## src/rtl/board_row_fetch.sv

```systemverilog
// Fetches one board row from RAM, overlays the falling piece and publishes it
// through a double-buffered row register with a one-cycle rowReady pulse.
module board_row_fetch #(
  parameter int BOARD_W = 10,
  parameter int BOARD_H = 20,
  parameter int CELL_W  = 16,
  parameter int ADDR_W  = 8,
  parameter int RD_LAT  = 1
) (
  input  logic                      Clk,
  input  logic                      reset_n,
  input  logic                      LD_Row,
  input  logic [7:0]                rowNum,
  input  logic                      piece_valid,
  input  logic [15:0]               piece_x,
  input  logic [19:0]               piece_y,
  input  logic [CELL_W-1:0]         piece_color,
  output logic                      mem_rd,
  output logic [ADDR_W-1:0]         mem_addr,
  input  logic [CELL_W-1:0]         mem_data,
  output logic [CELL_W*BOARD_W-1:0] Row,
  output logic                      rowReady,
  output logic                      busy
);

  localparam int COL_W = $clog2(BOARD_W);

  typedef enum logic [1:0] {IDLE, ISSUE, DRAIN, COMMIT} state_t;

  state_t              state_q;
  logic                ldPrev_q;
  logic                pendValid_q;
  logic [7:0]          pendRow_q;
  logic [7:0]          rowIdx_q;
  logic                oor_q;
  logic                pieceValid_q;
  logic [15:0]         pieceX_q;
  logic [19:0]         pieceY_q;
  logic [CELL_W-1:0]   pieceColor_q;
  logic [COL_W-1:0]    issueCnt_q;
  logic [1:0]          drainCnt_q;
  logic                memRd_q;
  logic [ADDR_W-1:0]   memAddr_q;
  logic                rowReady_q;
  logic                busy_q;
  logic                pipeValid_q [RD_LAT];
  logic [COL_W-1:0]    pipeCol_q   [RD_LAT];
  logic [CELL_W-1:0]   back_q      [BOARD_W];
  logic [CELL_W-1:0]   back_d      [BOARD_W];
  logic [CELL_W-1:0]   front_q     [BOARD_W];

  logic                req;
  logic                startFetch;
  logic [7:0]          startRow;
  logic                startOor;
  logic [ADDR_W-1:0]   startAddr;
  logic                capEn;
  logic [COL_W-1:0]    capCol;
  logic                overlayHit;
  logic [CELL_W-1:0]   capWord;

  // A fresh request in COMMIT wins over the pending slot since it is newer.
  assign req        = LD_Row && !ldPrev_q;
  assign startFetch = ((state_q == IDLE) && req) ||
                      ((state_q == COMMIT) && (req || pendValid_q));
  assign startRow   = ((state_q == COMMIT) && !req) ? pendRow_q : rowNum;
  assign startOor   = (startRow >= 8'(BOARD_H));
  assign startAddr  = ADDR_W'(32'(startRow) * BOARD_W);

  assign capEn  = pipeValid_q[RD_LAT-1];
  assign capCol = pipeCol_q[RD_LAT-1];

  always_comb begin
    overlayHit = 1'b0;
    for (int k = 0; k < 4; k++) begin
      if (pieceValid_q && (pieceX_q[4*k +: 4] == 4'(capCol)) &&
          ({3'b000, pieceY_q[5*k +: 5]} == rowIdx_q)) begin
        overlayHit = 1'b1;
      end
    end
  end

  assign capWord = oor_q ? '0 : (overlayHit ? pieceColor_q : mem_data);

  // The last column lands on the same edge that commits, so commit copies back_d.
  always_comb begin
    for (int c = 0; c < BOARD_W; c++) begin
      back_d[c] = back_q[c];
    end
    if (capEn) begin
      back_d[capCol] = capWord;
    end
  end

  always_ff @(posedge Clk) begin
    if (!reset_n) begin
      state_q      <= IDLE;
      ldPrev_q     <= 1'b0;
      pendValid_q  <= 1'b0;
      pendRow_q    <= '0;
      rowIdx_q     <= '0;
      oor_q        <= 1'b0;
      pieceValid_q <= 1'b0;
      pieceX_q     <= '0;
      pieceY_q     <= '0;
      pieceColor_q <= '0;
      issueCnt_q   <= '0;
      drainCnt_q   <= '0;
      memRd_q      <= 1'b0;
      memAddr_q    <= '0;
      rowReady_q   <= 1'b0;
      busy_q       <= 1'b0;
      for (int i = 0; i < RD_LAT; i++) begin
        pipeValid_q[i] <= 1'b0;
        pipeCol_q[i]   <= '0;
      end
      for (int c = 0; c < BOARD_W; c++) begin
        back_q[c]  <= '0;
        front_q[c] <= '0;
      end
    end else begin
      ldPrev_q <= LD_Row;
      for (int c = 0; c < BOARD_W; c++) begin
        back_q[c] <= back_d[c];
      end

      pipeValid_q[0] <= (state_q == ISSUE);
      pipeCol_q[0]   <= issueCnt_q;
      for (int i = 1; i < RD_LAT; i++) begin
        pipeValid_q[i] <= pipeValid_q[i-1];
        pipeCol_q[i]   <= pipeCol_q[i-1];
      end

      if (startFetch) begin
        pendValid_q <= 1'b0;
      end else if (req && (state_q != IDLE)) begin
        pendValid_q <= 1'b1;
        pendRow_q   <= rowNum;
      end

      if (startFetch) begin
        state_q      <= ISSUE;
        rowIdx_q     <= startRow;
        oor_q        <= startOor;
        pieceValid_q <= piece_valid;
        pieceX_q     <= piece_x;
        pieceY_q     <= piece_y;
        pieceColor_q <= piece_color;
        issueCnt_q   <= '0;
        memRd_q      <= !startOor;
        memAddr_q    <= startAddr;
        busy_q       <= 1'b1;
        rowReady_q   <= 1'b0;
      end else begin
        case (state_q)
          ISSUE: begin
            if (issueCnt_q == COL_W'(BOARD_W - 1)) begin
              state_q    <= DRAIN;
              drainCnt_q <= '0;
              memRd_q    <= 1'b0;
            end else begin
              issueCnt_q <= issueCnt_q + 1'b1;
              memAddr_q  <= memAddr_q + 1'b1;
            end
          end
          DRAIN: begin
            if (drainCnt_q == 2'(RD_LAT - 1)) begin
              state_q    <= COMMIT;
              rowReady_q <= 1'b1;
              for (int c = 0; c < BOARD_W; c++) begin
                front_q[c] <= back_d[c];
              end
            end else begin
              drainCnt_q <= drainCnt_q + 1'b1;
            end
          end
          COMMIT: begin
            state_q    <= IDLE;
            rowReady_q <= 1'b0;
            busy_q     <= 1'b0;
          end
          default: ;
        endcase
      end
    end
  end

  always_comb begin
    Row = '0;
    for (int c = 0; c < BOARD_W; c++) begin
      Row[c*CELL_W +: CELL_W] = front_q[c];
    end
  end

  assign mem_rd   = memRd_q;
  assign mem_addr = memAddr_q;
  assign rowReady = rowReady_q;
  assign busy     = busy_q;

endmodule

```

## config.mk

```make
export PLATFORM = ihp-sg13g2
export DESIGN_NAME = board_row_fetch
export DESIGN_NICKNAME = d
export VERILOG_FILES = /design/src/rtl/board_row_fetch.sv
export SDC_FILE = /design/constraint.sdc
export NUM_CORES = 1
export LEC_CHECK = 0
export BUFFER_PORTS_ARGS = -buffer_cell sg13g2_buf_2
export CAP_MARGIN = 0
export CORE_MARGIN = 20
export CORE_UTILIZATION = 52
export DETAILED_ROUTE_END_ITERATION = 8
export PLACE_DENSITY = 0.75
export SLEW_MARGIN = 10
export SYNTH_ARGS = -nofsm -noshare
export SYNTH_HDL_FRONTEND = slang
export SYNTH_SLANG_ARGS = --single-unit
```

## constraint.sdc

```tcl
create_clock -name Clk -period 1.9 [get_ports Clk]
set_input_delay 0.095 -clock Clk [delete_from_list [all_inputs] [get_ports Clk]]
set_output_delay 0.095 -clock Clk [all_outputs]
set_load 0.02 [all_outputs]
```

==> results.txt <==
----------------------------------------------------
[Detailed routing]
  Total Metal3 wirelength after detailed routing ... 39100 um
  Metal2 wire length ... 42600 um
  Total length of routed wires ... 88200 um
  Number of DRC violations after detailed-routing iteration 0 ... 1438
  Routed wire length on Metal4 ... 6400 um
  Detailed-routing iteration count for the pre-antenna-repair pass ... 5
  Via-per-instance ratio ... 6.29
  Number of vias in the routed layout ... 17000
  Antenna-violating nets left ... 0
  DRC errors left ... 0
  Routed length per placed instance ... 32.5 um

[Die]
  Effective utilization at floorplan ... 53.1%
  Floorplan Core Area ... 0.0635 mm2
  Count of standard-cell rows ... 66
  Die outline area ... 0.0868 mm2
  Height of the die ... 295 um
  Die W ... 295 um
  Tapcells ... 0
  I/O pin count ... 251

[STA]
  Worst setup margin ... 0.0814 ns
  Final critical-path required period ... 1.82 ns
  Slew @ Worst Pin ... 0.460 ns
  Remaining max-slew budget at the tightest pin ... 81.6%
  Post-route clock period utilization ... 95.7%
  Max Clk Rate ... 550 MHz
  Clock tree skew after final layout ... 0.0132 ns
  Number of pins exceeding their max-slew limit in the final report ... 0
  Fin Hold WS ... 0.0394 ns
  Max-fanout violation count ... 0
  Unrepaired setup endpoints after global routing ... no
  Post-Route Setup TNS ... 0 ns
  Finish-stage setup viols ... 0
  Hold violation count in the final report ... 0

[Global routing]
  Total global-route track usage ... 12.9%
  First-pass GRT wire length ... 127000 um
  Pin count of the biggest net entering global routing ... 9
  Initial antenna violation count ... 0
  Via count of the first global-routing pass ... 16400
  Global route overflow ... 0

[Layout]
  Final Instance Count excl. Fillers ... 2711
  Leading cell type in the layout, fill and taps excluded ... sg13g2_tiehi
  Utilization after layout ... 68.4%
  Count of filler cells inserted in the layout ... 2886
  Final design instance area without fill ... 0.0434 mm2
  Area growth from synthesis to layout ... 28.7%
  Footprint of the multi-input gates ... 0.0113 mm2
  Commonest non-fill, non-tap cells in the layout ... sg13g2_tiehi (416), sg13g2_dfrbpq_1 (409), sg13g2_o21ai_1 (333), sg13g2_buf_2 (295), sg13g2_a21oi_1 (248)
  Number of nets in the finished design ... 2789
  Fraction of final layout cells sized beyond drive strength 1 ... 15.0%
  Antenna Cells ... 0
  Storage cell area ... 0.0204 mm2

[CTS]
  Clk Latency, worst-skew pair ... 0.34 ns
  Total CTS buffers ... 61
  CTS max path bufs ... 3
  Root buffer cell ... sg13g2_buf_8
  H-tree depth ... 3
  Clock tree from TritonCTS ... built
  Clock slew at the register clock pins of the worst setup and hold paths ... 0.03 ns
  Sink Count ... 416

[Critical path]
  Data required time of the worst path ... 2.11 ns
  CP startpoint kind ... flop
  Worst Setup End Kind ... flop
  Signal arrival time at the worst endpoint ... 2.03 ns
  Kind of critical path ... reg2reg
  Largest fanout on the critical path ... 7

[Synth]
  Sequential fraction of the synthesis area ... 60.5%
  Number of register bits inferred by synthesis ... 416
  Synth warn ... 1
  Mapped Area ... 0.0337 mm2
  Cell taking the most area after synthesis ... sg13g2_dfrbpq_1
  Area share of the leading cell type in the synthesized netlist ... 60.5%
  Mapped Avg Cell Area ... 18.6 um2
  Area contributors post-synth ... sg13g2_dfrbpq_1 (60%), sg13g2_o21ai_1 (9.0%), sg13g2_a21oi_1 (6.7%)
  Yosys cell types ... 32
  Number of instances in the synthesized netlist ... 1816

[Place]
  Dpl cell area ... 0.0396 mm2
  Count of input and output buffers ... 250
  Cell Count Post-Placement ... 2581
  Worst setup slack after placement ... -0.0830 ns
  Routability-driven placement congestion ratio ... 0.554
  Sum of net half-perimeters after detailed placement ... 67900 um

[Power]
  Leakage ... 1550 nW
  Power after layout ... 22.0 mW
  Worst VDD drop ... 10.8 mV
  Pwr/cell area ... 508 mW/mm2

[Job]
  Max-cap check violation count ... 0

[Status]
  Status ... completed

[Hold path]
  Worst hold-check path type ... in2reg

----------------------------------------------------
==> worst paths after layout <==
path	startpoint	slack, ns	endpoint	cells past startpoint
hold / removal	rowNum[4]	0.04	pendRow_q[4]$_SDFFE_PN0P_	3
setup reg to reg	rowIdx_q[2]$_SDFFE_PN0P_	0.08	back_q[8][15]$_SDFF_PN0_	10
setup / recovery	rowIdx_q[2]$_SDFFE_PN0P_	0.08	back_q[8][15]$_SDFF_PN0_	10
hold reg to reg	pieceValid_q$_SDFFE_PN0P_	0.30	pieceValid_q$_SDFFE_PN0P_	2
==> timing repair <==
action                                 4_1_cts  5_1_grt
pin swaps                                    0        3
setup buffers                                3        5
hold buffers                                57        0
setup endpoints to repair                   12      209
gates resized for setup                      1       17
endpoints found under the hold margin       57        0
==> layout make-up <==
class	instances	area share, %
tie cells	416	6.96
repair buffers	608	13.1
clock buffers	65	6.34
flip-flops and latches	416	47.0
multi-input cells	1164	26.1
inverters	42	0.527
==> flip-flops by register name, summed over array words and instances (netlist names), 2 cells and up <==
| signal | cells |
|---|---|
| back_q | 160 |
| front_q | 160 |
| pieceY_q | 20 |
| pieceColor_q | 16 |
| pieceX_q | 16 |
| mem_addr | 8 |
| pendRow_q | 8 |
| rowIdx_q | 8 |
| issueCnt_q | 4 |
| pipeCol_q | 4 |
| drainCnt_q | 2 |
| state_q | 2 |
==> critical path: stages, from the launching register on <==
cell             delay (ns)
sg13g2_dfrbpq_1        0.26
sg13g2_xnor2_1         0.13
sg13g2_nand4_1         0.14
sg13g2_nor4_1          0.15
sg13g2_or4_1           0.18
sg13g2_buf_2           0.14
sg13g2_buf_2           0.12
sg13g2_nor3_1          0.05
sg13g2_a221oi_1        0.15
sg13g2_buf_1           0.25
sg13g2_a21oi_1         0.12
==> Yosys cell counts (all sizes together) <==
master / count
dfrbpq: 416
o21ai: 333
a21oi: 248
buf: 193
a22oi: 168
nand2: 152
nor2: 44
inv: 42
xnor2: 37
and2: 31
nor3: 30
mux2: 29
a221oi: 22
nor2b: 14
nand4: 11
nand2b: 10
xor2: 8
a21o: 7
nand3: 6
nor4: 6
nand3b: 3
and3: 2
or2: 2
or4: 1
tiehi: 1
==> report_power, final <==
group          switching [mW]  internal, mW  total, mW
combinational            1.67         0.866       2.54
clock                    2.50          4.60       7.09
sequential              0.170          12.2       12.4
total                    4.34          17.7       22.0
==> cells by family after synthesis <==
group	Yosys count	share of synthesized area (%)
muxes	29	1.56
xor gates and xnor gates	45	1.94
other	1	0.0215
and+or+nand+nor	312	7.75
AOI/OAI and AO/OA	778	22.3
DFF	416	60.5
buffers and inverters	235	6.00
==> layer usage <==
layer	global-route usage, %	share of wire, %
Metal3	20.3	44
Metal5	0.0399	0.13
Metal4	0.967	7.3
Metal2	31.4	48
(Power assumes the default switching activity.)
